<file path="config.mk">
export PLATFORM = asap7
export DESIGN_NAME = mmio_periph
export DESIGN_NICKNAME = d
export VERILOG_FILES = /design/src/rtl/mmio_pkg.sv /design/src/rtl/dec7seg.sv /design/src/rtl/mmio_periph.sv
export SDC_FILE = /design/constraint.sdc
export NUM_CORES = 1
export LEC_CHECK = 0
export BUFFER_PORTS_ARGS = -buffer_cell BUFx2_ASAP7_75t_R
export CELL_PAD_IN_SITES_DETAIL_PLACEMENT = 0
export CELL_PAD_IN_SITES_GLOBAL_PLACEMENT = 1
export CORE_ASPECT_RATIO = 1.75
export CORE_MARGIN = 1
export CORE_UTILIZATION = 42
export CORNER = BC
export CTS_CLUSTER_SIZE = 14
export DETAILED_ROUTE_END_ITERATION = 10
export GPL_TIMING_DRIVEN = 0
export PLACE_DENSITY = 0.8
export SLEW_MARGIN = 5
export SYNTH_ARGS = -nofsm -noshare
export SYNTH_HDL_FRONTEND = slang
export SYNTH_HIERARCHICAL = 1
export SYNTH_MINIMUM_KEEP_SIZE = 0
export SYNTH_SLANG_ARGS = --single-unit
</file>
<file path="constraint.sdc">
# times in ps, capacitances in fF
create_clock -name clk -period 262 [get_ports clk]
set_input_delay 39.3 -clock clk [delete_from_list [all_inputs] [get_ports clk]]
set_output_delay 39.3 -clock clk [all_outputs]
set_load 3 [all_outputs]
</file>
<file path="src/rtl/mmio_pkg.sv">
// Shared definitions for the memory-mapped peripheral block: byte offsets,
// register-select codes (addr[5:2]) and timer control/status bit positions.
package mmio_pkg;

    // Byte offsets inside the I/O window
    localparam logic [7:0] OFF_LEDS    = 8'h04;
    localparam logic [7:0] OFF_HEX     = 8'h08;
    localparam logic [7:0] OFF_BLANK   = 8'h0C;
    localparam logic [7:0] OFF_SW      = 8'h10;
    localparam logic [7:0] OFF_SW_EDGE = 8'h14;
    localparam logic [7:0] OFF_TCOUNT  = 8'h18;
    localparam logic [7:0] OFF_TCMP    = 8'h1C;
    localparam logic [7:0] OFF_TCTRL   = 8'h20;
    localparam logic [7:0] OFF_TSTAT   = 8'h24;

    // Word-select codes, derived from the byte offsets so the two never drift
    typedef enum logic [3:0] {
        SEL_LEDS    = OFF_LEDS[5:2],
        SEL_HEX     = OFF_HEX[5:2],
        SEL_BLANK   = OFF_BLANK[5:2],
        SEL_SW      = OFF_SW[5:2],
        SEL_SW_EDGE = OFF_SW_EDGE[5:2],
        SEL_TCOUNT  = OFF_TCOUNT[5:2],
        SEL_TCMP    = OFF_TCMP[5:2],
        SEL_TCTRL   = OFF_TCTRL[5:2],
        SEL_TSTAT   = OFF_TSTAT[5:2]
    } reg_sel_e;

    // Timer control and status bit positions
    localparam int TCTRL_EN      = 0;
    localparam int TCTRL_IRQ_EN  = 1;
    localparam int TCTRL_RELOAD  = 2;
    localparam int TCTRL_WIDTH   = 3;
    localparam int TSTAT_PENDING = 0;

endpackage

</file>
<file path="src/rtl/dec7seg.sv">
// Hex nibble to active-low 7-segment pattern, bit order {g,f,e,d,c,b,a}.
module dec7seg (
    input  logic [3:0] i_nibble,
    output logic [6:0] o_seg
);

    // Pure lookup table; a segment is lit when its bit is 0
    always_comb begin
        o_seg = 7'h7F;
        case (i_nibble)
            4'h0: o_seg = 7'h40;
            4'h1: o_seg = 7'h79;
            4'h2: o_seg = 7'h24;
            4'h3: o_seg = 7'h30;
            4'h4: o_seg = 7'h19;
            4'h5: o_seg = 7'h12;
            4'h6: o_seg = 7'h02;
            4'h7: o_seg = 7'h78;
            4'h8: o_seg = 7'h00;
            4'h9: o_seg = 7'h10;
            4'hA: o_seg = 7'h08;
            4'hB: o_seg = 7'h03;
            4'hC: o_seg = 7'h46;
            4'hD: o_seg = 7'h21;
            4'hE: o_seg = 7'h06;
            4'hF: o_seg = 7'h0E;
            default: o_seg = 7'h7F;
        endcase
    end

endmodule

</file>
<file path="src/rtl/mmio_periph.sv">
// Memory-mapped I/O block: LEDs, 7-segment digits with blanking, synchronized
// switches with sticky change flags, and a 32-bit compare timer with interrupt.
module mmio_periph
    import mmio_pkg::*;
#(
    parameter int LED_WIDTH = 10,
    parameter int NUM_HEX   = 6,
    parameter int SW_WIDTH  = 10,
    parameter int IO_BIT    = 8
) (
    input  logic                 clk,
    input  logic                 reset_n,
    input  logic [31:0]          addr,
    input  logic [31:0]          writedata,
    input  logic                 memwrite,
    input  logic [SW_WIDTH-1:0]  sw,
    output logic                 io_sel,
    output logic [31:0]          io_rdata,
    output logic [LED_WIDTH-1:0] leds,
    output logic [7*NUM_HEX-1:0] hex,
    output logic                 irq
);

    logic [LED_WIDTH-1:0]   r_leds;
    logic [4*NUM_HEX-1:0]   r_hex;
    logic [NUM_HEX-1:0]     r_blank;
    logic [SW_WIDTH-1:0]    r_sw_meta;
    logic [SW_WIDTH-1:0]    r_sw_sync;
    logic [SW_WIDTH-1:0]    r_sw_edge;
    logic [1:0]             r_arm;
    logic [31:0]            r_tcount;
    logic [31:0]            r_tcmp;
    logic [TCTRL_WIDTH-1:0] r_tctrl;
    logic                   r_pending;

    logic                   w_wr;
    logic [3:0]             w_sel;
    logic                   w_match;
    logic [SW_WIDTH-1:0]    w_sw_change;
    logic [SW_WIDTH-1:0]    w_sw_clr;
    logic                   w_pend_clr;
    logic                   w_unused_bits;

    assign io_sel  = addr[IO_BIT];
    assign w_wr    = memwrite & io_sel;
    assign w_sel   = addr[5:2];
    assign w_match = r_tctrl[TCTRL_EN] && (r_tcount == r_tcmp);

    // Change detection is held off until the synchronizer carries real samples,
    // so the first post-reset fill is not mistaken for a switch toggle.
    assign w_sw_change = (r_sw_meta ^ r_sw_sync) & {SW_WIDTH{r_arm[1]}};
    assign w_sw_clr    = (w_wr && (w_sel == SEL_SW_EDGE)) ? writedata[SW_WIDTH-1:0] : '0;
    assign w_pend_clr  = w_wr && (w_sel == SEL_TSTAT) && writedata[TSTAT_PENDING];

    assign leds = r_leds;
    assign irq  = r_pending & r_tctrl[TCTRL_IRQ_EN];

    // Upper address/data bits are intentionally ignored by this block
    assign w_unused_bits = ^{addr, writedata};

    // Plain CPU-writable configuration registers
    always_ff @(posedge clk or negedge reset_n) begin
        if (!reset_n) begin
            r_leds  <= '0;
            r_hex   <= '0;
            r_blank <= '0;
            r_tcmp  <= 32'hFFFF_FFFF;
            r_tctrl <= '0;
        end else if (w_wr) begin
            case (w_sel)
                SEL_LEDS:  r_leds  <= writedata[LED_WIDTH-1:0];
                SEL_HEX:   r_hex   <= writedata[4*NUM_HEX-1:0];
                SEL_BLANK: r_blank <= writedata[NUM_HEX-1:0];
                SEL_TCMP:  r_tcmp  <= writedata;
                SEL_TCTRL: r_tctrl <= writedata[TCTRL_WIDTH-1:0];
                default:   ;
            endcase
        end
    end

    // Switch synchronizer and sticky change flags (a new change beats a clear)
    always_ff @(posedge clk or negedge reset_n) begin
        if (!reset_n) begin
            r_sw_meta <= '0;
            r_sw_sync <= '0;
            r_sw_edge <= '0;
            r_arm     <= '0;
        end else begin
            r_sw_meta <= sw;
            r_sw_sync <= r_sw_meta;
            r_arm     <= {r_arm[0], 1'b1};
            r_sw_edge <= (r_sw_edge & ~w_sw_clr) | w_sw_change;
        end
    end

    // Timer: CPU write beats auto-reload, which beats increment; match beats clear
    always_ff @(posedge clk or negedge reset_n) begin
        if (!reset_n) begin
            r_tcount  <= '0;
            r_pending <= 1'b0;
        end else begin
            if (w_wr && (w_sel == SEL_TCOUNT)) begin
                r_tcount <= writedata;
            end else if (w_match && r_tctrl[TCTRL_RELOAD]) begin
                r_tcount <= '0;
            end else if (r_tctrl[TCTRL_EN]) begin
                r_tcount <= r_tcount + 32'd1;
            end
            r_pending <= (r_pending & ~w_pend_clr) | w_match;
        end
    end

    // Read mux; unmapped offsets and bits above each register's width read 0
    always_comb begin
        io_rdata = '0;
        case (w_sel)
            SEL_LEDS:    io_rdata[LED_WIDTH-1:0]   = r_leds;
            SEL_HEX:     io_rdata[4*NUM_HEX-1:0]   = r_hex;
            SEL_BLANK:   io_rdata[NUM_HEX-1:0]     = r_blank;
            SEL_SW:      io_rdata[SW_WIDTH-1:0]    = r_sw_sync;
            SEL_SW_EDGE: io_rdata[SW_WIDTH-1:0]    = r_sw_edge;
            SEL_TCOUNT:  io_rdata                  = r_tcount;
            SEL_TCMP:    io_rdata                  = r_tcmp;
            SEL_TCTRL:   io_rdata[TCTRL_WIDTH-1:0] = r_tctrl;
            SEL_TSTAT:   io_rdata[TSTAT_PENDING]   = r_pending;
            default:     io_rdata = '0;
        endcase
    end

    // One decoder per digit; a blanked digit drives all segments off
    genvar gi;
    generate
        for (gi = 0; gi < NUM_HEX; gi++) begin : g_digit
            logic [6:0] w_seg;
            dec7seg u_dec (
                .i_nibble (r_hex[4*gi+3:4*gi]),
                .o_seg    (w_seg)
            );
            assign hex[7*gi+6:7*gi] = r_blank[gi] ? 7'h7F : w_seg;
        end
    endgenerate

endmodule

</file>
==> results.ini, run 1 <==
[sta]
tightest_slew_ps=158
finalWorstSetupSlack_ps=-6.91
period_needed_ps=269
hold_viol=0
fin_tns_setup_ps=-25.5
rsz0062_at_grt=yes
setup_viol=9
finalCritPeriodShare_pct=103
finalMaxSlewViolations=0
fmax_mhz=3720
skew_ps=7.92
timing.slew.headroom_pct=50.6

[floorplanning]
die-width_um=15.7
fp-row-count=88
start_util_pct=42.7
io_pins=163
die_y_um=26.0
dieArea_um2=410
fp.coreArea_um2=325

[global_route]
overflow=0
grt_usage_pct=11.4
grt_pass1_vias=10600
grt_pass1_wl_um=5770
grt_max_degree=52

[detailed_routing]
wl_per_cell_um=2.30
vias=11600
wirelength_um=3880
first_pass_iters=4
drt_iter0_drc=248
drtAntennaViolNets=0
detail_route.vias_per_cell=6.87
drc=0

[cells_and_area]
drive_gt1_share_pct=40.0
fill_cells=1847
area_delta_synth_final_pct=31.9
n_antenna_cell=0
nets=1576
final_area_um2=183
utilization_pct=56.3

[critical_path]
crit_path_end_kind=output port
worstPathMaxFanout=7
critPathArrivalTime_ps=230
startpoint=r_hex[22]
worstReg2RegStart=r_tcount[11]
critPathRequiredTime_ps=223
startpoint_type=flop
worst-setup-path-type=reg -> out

[synth]
syn_area_per_cell_um2=0.132
async_reset_ff_share_pct=100
ys_ff_latch=140
synthTopCellsByArea=DFFASRHQNx1 38%, AO21x1 8.6%, NOR2x1 4.9%, INVx1 4.9%, NAND2x1 4.5%
syn_area_um2=139
synth_flop_cell=DFFASRHQNx1
synth_cells=1052
yosysWarningCount=38
seq_area_frac_synth_pct=38.3
yosys.area.top_type=DFFASRHQNx1
yosysUniqueCellTypes=42
synth_common_cells=154 x INVx1, 140 x DFFASRHQNx1, 136 x AO21x1
yosysMostFrequentCell=INVx1
yosys.area.top_type_share_pct=38.3

[place]
port_buffers=134
place_ws_ps=-24.2
placed_cell_area_um2=160
gp_congestion=0.600
hpwl_um=2880

[status]
violations=negative setup slack
run_status=finished with violations

[cts]
clockBufferDepth=2
h-tree-depth=4
clock_latency_ps=62
cts.sinks=140
path_clk_slew_ps=11
cts_root_buf=BUFx8
cts_tree=built
cts_made_buffers=17

[power_and_ir_drop]
power_density_mw_per_mm2=23300
peakVddDrop_uv=7460
p_leak_uw=0.108

[min_path]
hold_path.class=in -> reg
worstHoldStart=writedata[30]

[run]
cap_violations=0

[where the power goes]
part / internal (µW) / switching [µW] / leakage [µW] / total [µW]
clock network: 743 / 382 / 0.00710 / 1130
registers: 927 / 166 / 0.0166 / 1090
logic: 1060 / 974 / 0.0842 / 2030
[registers in the layout, indices dropped and copies added, names as in the netlist]
name and flops:
leds 10, r_arm 2, r_blank 6, r_hex 24
r_pending 1, r_sw_edge 10, r_sw_meta 10, r_sw_sync 10
r_tcmp 32, r_tcount 32, r_tctrl 3
[critical path: stages (launching register included)]
cell         delay (ps)
DFFASRHQNx1          50
INVx1                14
BUFx6f               18
INVx8                 6
AND4x1               11
OR2x2                15
OR3x2                23
INVx2                 6
NAND2x1               6
BUFx3                16
[placed cells by master (no fill, tap or decap), drive strengths merged]
master / netlist / final
AND2: 27 / 27
AND3: 45 / 45
AND4: 12 / 12
AND5: 1 / 1
AO21: 142 / 142
AO22: 9 / 9
AO221: 18 / 18
AO222: 1 / 1
AO32: 18 / 18
AOI21: 3 / 3
AOI22: 1 / 1
BUF: 81 / 393
CKINVDC: 0 / 1
DFFASRHQN: 140 / 140
INV: 174 / 180
MAJ: 6 / 6
NAND2: 71 / 71
NOR2: 78 / 78
OA21: 15 / 15
OA211: 1 / 2
OA22: 2 / 2
OA222: 30 / 30
OAI21: 29 / 29
OAI22: 20 / 20
OR2: 15 / 15
OR3: 35 / 35
OR4: 29 / 29
OR5: 4 / 4
TIEHI: 1 / 141
XNOR2: 16 / 16
XOR2: 28 / 28
[routing by layer]
layer	global-route usage, %	up-vias	routed length [µm]
M7	0	-	0
M6	0	0	0
M5	3.42	0	138
M4	2.57	104	332
M3	26.7	684	2180
M2	22.4	6475	1230
M1	-	4330	-
[cell families after synthesis]
kind of cell    share of synthesized area [%]
compound gates                           23.5
xor+xnor                                 5.13
fa+ha+maj                               0.568
buf+inv                                  11.6
flops                                    38.3
other cells                            0.0316
simple gates                             20.9
[through the flow]
stage	total power, µW	cells	hold slack, ps
3_3_place_gp	2840	1502	31.1
6_report	4250	1688	3.35
5_1_grt	4370	1688	1.34
2_1_floorplan	2510	1192	13.5
4_1_cts	4190	1668	0.845
3_5_place_dp	2850	1504	31.6
[worst paths after layout]
| check | end | slack, ps | depth (start not counted) |
|---|---|---|---|
| min in group asynchronous | r_sw_meta[6] | 4 | 2 |
| max in group asynchronous | r_tcmp[12] | 146 | 3 |
| worst max-delay path | hex[38] | -7 | 9 |
| worst min register to register | r_arm[1] | 32 | 1 |
| worst max register to register | r_tcount[9] | -1 | 8 |
| worst min-delay path | r_tcmp[30] | 3 | 3 |
[final cells by class]
type / count / area [µm²] / area share, %
Multi-Input combinational cell: 657 / 70.5 / 38.6
Buffer: 77 / 7.39 / 4.04
Sequential cell: 140 / 53.1 / 29.0
Timing Repair Buffer: 291 / 24.1 / 13.2
Tap cell: 176 / 5.13 / 2.81
Clock buffer: 25 / 6.74 / 3.68
Clock inverter: 7 / 0.787 / 0.431
Tie cell: 141 / 6.17 / 3.37
Inverter: 174 / 8.94 / 4.89
[repair_timing]
action,4_1_cts,5_1_grt
gates cloned,5,2
hold endpoints to repair,77,0
pin swaps,29,32
gates resized for setup,61,35
setup buffers,74,21
hold buffers,54,0
setup endpoints to repair,71,63
Note: power is estimated with default switching activity, not from simulation.
==> run 2: changes to the inputs <==
Settings changed: CAP_MARGIN set to 20.
Clock period 262 ps to 238 ps, I/O delays scaled along.
==> run 2 against run 1 <==
Effect of this change: the flow still finishes with violations (negative setup slack); first-iteration DRC count increased by 6.9%; utilization is 1.8 points higher; critical endpoint is now r_tcount[20]; final cell count rose by 2.0%; clock-buffer cell count is 1 higher; register-to-register slack got worse by 33 ps; final area grew 3.1%; clock power about the same; sequential share of layout area shrank 0.88 points; non-clock buffer count rose by 35; flip-flop and latch count unchanged; worst setup slack worse by 28 ps; via count is 2.1% higher.
==> results.ini, run 2 (same netlist as run 1, synthesis figures left out) <==
[detailed_routing]
drc=0  ; unchanged
drtAntennaViolNets=0  ; unchanged
drt_iter0_drc=265  ; +6.9%
detail_route.vias_per_cell=6.88  ; +0.13%
first_pass_iters=4  ; unchanged
wirelength_um=4000  ; +3.0%
vias=11800  ; +2.1%
wl_per_cell_um=2.32  ; +1.1%

[floorplanning]
die-width_um=15.7  ; unchanged
dieArea_um2=410  ; unchanged
fp-row-count=88  ; unchanged
io_pins=163  ; unchanged
die_y_um=26.0  ; unchanged
start_util_pct=42.7  ; unchanged
fp.coreArea_um2=325  ; unchanged

[cells_and_area]
nets=1610  ; +2.2%
final_area_um2=189  ; +3.1%
final_common_cell=BUFx2
top_regs=r_tcmp: 32 flops, r_tcount: 32 flops, r_hex: 24 flops
finalNonFillerCells=1721  ; +2.0%
drive_gt1_share_pct=42.5  ; +2.4 points
area_delta_synth_final_pct=36.0
final_cell_mix=201 x BUFx2, 146 x BUFx3, 141 x TIEHIx1
n_antenna_cell=0  ; unchanged

[global_route]
overflow=0  ; unchanged
grt_usage_pct=11.7  ; +0.26 points
grt_max_degree=58  ; +12%
grt_pass1_wl_um=5900  ; +2.2%
grt_pass1_vias=10800  ; +1.6%

[sta]
fin_tns_setup_ps=-1384  ; -1359 ps
fmax_mhz=3670
finalWorstSetupSlack_ps=-34.4  ; -27.5 ps
period_needed_ps=272
timing.slew.headroom_pct=47.2  ; -3.4 points
finalMaxSlewViolations=0  ; unchanged
tightest_slew_ps=169  ; +11.0 ps
setup_viol=73  ; +64
hold_viol=0  ; unchanged
rsz0062_at_grt=yes
skew_ps=6.29  ; -1.63 ps
finalCritPeriodShare_pct=114

[critical_path]
critPathRequiredTime_ps=290  ; +67 ps
max_stage_delay_ps=45  ; -6 ps
path_cells=XOR2x2 -> OR4x1 -> OR5x1 -> OR4x1 -> OA211x2 -> BUFx3 -> BUFx6f -> BUFx6f -> AND2x4 -> AO221x1
worst_path_max_delay_cell=DFFASRHQNx1
worstReg2RegStart=r_tcmp[6]
startpoint=r_tcmp[6]
r2r-end=r_tcount[20]
startpoint_type=flop
worstPathMaxFanout=5  ; -2
ff2ff_path_depth=10  ; +2
reg2reg_slack_ps=-34  ; -33 ps
crit_path_end_kind=flop
critPathArrivalTime_ps=325  ; +95 ps
worst-setup-path-type=reg -> reg

[place]
hpwl_um=2920  ; +1.3%
gp_congestion=0.592  ; -1.4%
placed_cell_area_um2=161  ; +0.25%
post-place-cells=1504  ; unchanged
port_buffers=134  ; unchanged

[run]
cap_violations=0  ; unchanged

[power_and_ir_drop]
p_leak_uw=0.115  ; +6.4%
power_density_mw_per_mm2=25300  ; +8.6%
peakVddDrop_uv=7900  ; +6.0%

[status]
run_status=finished with violations
violations=negative setup slack

[cts]
h-tree-depth=4  ; unchanged
cts_made_buffers=17  ; unchanged
cts_root_buf=BUFx8
cts.sinks=140  ; unchanged
clockBufferDepth=2  ; unchanged
clock_latency_ps=61  ; about the same
cts_tree=built
path_clk_slew_ps=11  ; about the same

[min_path]
hold_path.class=in -> reg
whs_path_depth=3  ; unchanged
hold_path_end=r_tcmp[25]
worstHoldStart=writedata[25]

run 2: through the flow:
stage | hold WS (ps) | power [µW] | utilization (%) | worst slack (ps)
floorplan | 9.91 | 2770 | - | -31.1
global placement | 31.2 | 3130 | 49.3 | -74.6
detailed placement | 31.8 | 3140 | 49.5 | -48.9
CTS | 0.159 | 4670 | 57.1 | -27.8
global route | 0.298 | 4890 | 58.1 | -34.6
finish | 0.563 | 4760 | 58.1 | -34.4
run 2: worst max-delay path by stage:
stage | end | slack [ps] | depth (start not counted)
after CTS | hex[14] | -28 | 8
after floorplan | r_tcount[31] | -31 | 8
after detailed placement | r_tcount[12] | -49 | 9
after global routing | hex[38] | -35 | 9
final | r_tcount[20] | -34 | 10
after global placement | r_tcmp[9] | -75 | 1
run 2: area by class of cell:
cell class	count	area (µm²)
clock inverters	5	0.408
clock buffers	26	6.33
fillers	1815	136
inverters	174	9.23
flip-flops and latches	140	53.1
plain buffers	78	8.43
well taps	176	5.13
multi-input cells	656	71.6
tie cells	141	6.17
repair buffers	325	28.2
run 2: what timing repair did:
item / in CTS / in global routing
hold buffers: 68 / 0
setup buffers: 90 / 24
setup endpoints to repair: 101 / 93
hold endpoints to repair: 114 / 0
cloned: 8 / 2
gates resized for setup: 148 / 47
pin swaps: 60 / 33
run 2: routing by layer:
layer	GRT usage [%]	share of wire, %	wire length [µm]	vias to the layer above
M7	0	0	0	-
M5	2.80	2.5	100	0
M6	0	0	0	0
M4	2.96	8.8	353	86
M2	22.8	32	1270	6587
M3	27.6	57	2270	769
M1	-	-	-	4393
run 2: report_power, final:
| part | internal (µW) | switching [µW] | total (µW) |
|---|---|---|---|
| combinational | 1280 | 1120 | 2410 |
| clock | 750 | 404 | 1150 |
| sequential | 1020 | 181 | 1200 |
run 2: critical path: cells and delay by family, from the launching register on:
| family | cells | cell delay, ps |
|---|---|---|
| XOR/XNOR | 1 | 27 |
| AND/OR/NAND/NOR | 4 | 99 |
| buffers and inverters | 3 | 43 |
| AO/OA/AOI/OAI | 2 | 46 |
| flip-flops | 1 | 45 |
==> run 3: changes to the inputs <==
Settings changed: CTS_BUF_LIST set to BUFx4_ASAP7_75t_R.
==> run 3 against run 2 <==
Effect of this change: via count fell by 0.41%; critical path depth did not move; clock-buffer cell count fell by 3; die area did not move; clock power fell by 51%; largest cell class unchanged; highest routed layer unchanged; flip-flop and latch count did not move; the run still ends with negative setup slack unresolved; global-route usage barely moved; maximum frequency rose by 1.3%; sequential share of layout area rose by 0.53 points; combinational power barely moved.
==> results.ini, run 3 (same netlist as run 1, synthesis figures left out) <==
[place]
gp_congestion=0.592  ; unchanged
placed_cell_area_um2=161  ; unchanged
port_buffers=134  ; unchanged
hpwl_um=2920  ; unchanged
place_ws_ps=-48.9  ; unchanged

[sta]
tightest_slew_ps=187  ; +17.6 ps
finalMaxSlewViolations=0  ; unchanged
hold_viol=0  ; unchanged
setup_viol=74  ; +1.4%
finalCritPeriodShare_pct=113  ; -1.5 points
skew_ps=4.53  ; -1.76 ps
holdWs_ps=3.50  ; +2.94 ps
timing.slew.headroom_pct=41.7  ; -5.5 points
finalWorstSetupSlack_ps=-31.0  ; +3.45 ps
fmax_mhz=3720  ; +1.3%
period_needed_ps=269  ; -3.45 ps
rsz0062_at_grt=yes
fin_tns_setup_ps=-1284  ; +99.7 ps

[detailed_routing]
drtAntennaViolNets=0  ; unchanged
wirelength_um=3960  ; -0.78%
drt_iter0_drc=260  ; -1.9%
drc=0  ; unchanged
first_pass_iters=4  ; unchanged
vias=11800  ; -0.41%
dr_wl_m4_um=343  ; -2.8%
detail_route.vias_per_cell=6.83  ; -0.64%
wl_m2_um=1260  ; -0.87%
dr_wl_m3_um=2250  ; -1.2%
wl_per_cell_um=2.30  ; -1.0%

[floorplanning]
fp.coreArea_um2=325  ; unchanged
die_y_um=26.0  ; unchanged
dieArea_um2=410  ; unchanged
start_util_pct=42.7  ; unchanged
die-width_um=15.7  ; unchanged
fp-row-count=88  ; unchanged
io_pins=163  ; unchanged

[critical_path]
ff2ff_path_depth=10  ; unchanged
worstReg2RegStart=r_tcount[6]
worst-setup-path-type=reg -> reg
startpoint_type=flop
worst_path_max_delay_cell=DFFASRHQNx1
crit_path_end_kind=flop
reg2reg_slack_ps=-31  ; +3 ps
r2r-end=r_tcount[20]
critPathRequiredTime_ps=290  ; about the same
max_stage_delay_ps=48  ; +3 ps
critPathArrivalTime_ps=321  ; -3 ps
critPathCapture=r_tcount[20]
startpoint=r_tcount[6]
path_cells=XOR2x2 -> OR4x1 -> OR5x1 -> OR4x1 -> OA211x2 -> BUFx3 -> BUFx6f -> BUFx6f -> AND2x4 -> AO221x1
worstPathMaxFanout=5  ; unchanged

[global_route]
overflow=0  ; unchanged
grt_max_degree=58  ; unchanged
grt_pass1_wl_um=5880  ; -0.32%
grt_pass1_vias=10700  ; -0.28%
grt_usage_pct=11.7  ; -0.039 points

[power_and_ir_drop]
power_density_mw_per_mm2=22500  ; -11%
p_leak_uw=0.111  ; -3.4%
peakVddDrop_uv=5160  ; -35%

[cells_and_area]
area_delta_synth_final_pct=33.5
final_common_cell=BUFx2
final_area_um2=185  ; -1.9%
nets=1614  ; +0.25%
top_regs=r_tcmp: 32 flops, r_tcount: 32 flops, r_hex: 24 flops
multi_input_area_um2=71.5  ; -0.16%
drive_gt1_share_pct=42.5  ; +0.084 points
final_cell_mix=197 x BUFx2, 147 x BUFx3, 141 x TIEHIx1
fill_cells=1847  ; +1.8%
seqCellArea_um2=53.1  ; unchanged
n_antenna_cell=0  ; unchanged

[cts]
h-tree-depth=4  ; unchanged
path_clk_slew_ps=18  ; +8 ps
cts_root_buf=BUFx4
clockBufferDepth=2  ; unchanged
cts_made_buffers=17  ; unchanged
cts.sinks=140  ; unchanged
cts_tree=built
clock_latency_ps=58  ; -3 ps

[run]
cap_violations=0  ; unchanged

[status]
violations=negative setup slack
run_status=finished with violations

[min_path]
hold_path.class=in -> reg
worstHoldStart=writedata[0]

run 3: cell count changes in the layout (fill, tap and decap cells not counted), moves of 2 or more:
| cell | change |
|---|---|
| AND2x2 | +2 |
| BUFx4f | -2 |
| BUFx2 | -4 |
| AND2x4 | -2 |
| BUFx16f | -16 |
| INVx2 | +3 |
| BUFx4 | +23 |
| BUFx6f | +3 |
| BUFx8 | -3 |
run 3: cell type report:
class | count | area share (%)
tie cells | 141 | 3.33
inverters | 174 | 4.97
multi-input cells | 656 | 38.6
repair buffers | 329 | 15.5
flip-flops and latches | 140 | 28.7
clock inverters | 8 | 0.315
clock buffers | 23 | 1.27
plain buffers | 78 | 4.56
well taps | 176 | 2.77
run 3: worst max-delay path: cells and delay by family, from the launching register on:
family          cells  cell delay (ps)
simple gates        4               96
flops               1               48
compound gates      2               46
buf+inv             3               44
xor+xnor            1               27
run 3: how the worst min path moves through the flow:
stage / to / cells past startpoint
floorplan: r_tcmp[0] / 0
global placement: r_arm[1] / 1
detailed placement: r_arm[1] / 1
CTS: r_tcmp[25] / 3
global route: r_tctrl[0] / 2
finish: leds[0] / 2
run 3: timing repair:
| item | CTS | global route |
|---|---|---|
| pin swaps | 59 | 29 |
| setup buffers | 91 | 24 |
| resized for setup | 140 | 55 |
| hold endpoints to repair | 116 | 9 |
| hold buffers | 63 | 8 |
| cloned | 8 | 2 |
| setup endpoints to repair | 101 | 94 |
run 3: through the flow:
stage | power [µW] | utilization, % | cells
2_1_floorplan | 2770 | - | 1192
3_3_place_gp | 3130 | 49.3 | 1502
3_5_place_dp | 3140 | 49.5 | 1504
4_1_cts | 4070 | 55.7 | 1697
5_1_grt | 4290 | 57.0 | 1725
6_report | 4170 | 57.0 | 1725
run 3: metal layers:
metal	global-route usage [%]	vias to the layer above	share of wire (%)
M7	0	-	0
M6	0	0	0
M5	2.91	0	3.0
M4	2.87	93	8.7
M3	27.5	764	57
M2	22.8	6528	32
M1	-	4401	-
run 3: report_power, final:
part | total (µW) | internal (µW) | leakage [µW] | switching, µW
clock | 568 | 244 | 0.00214 | 324
combinational | 2410 | 1290 | 0.0921 | 1120
sequential | 1200 | 1010 | 0.0166 | 182
total | 4170 | 2550 | 0.111 | 1620
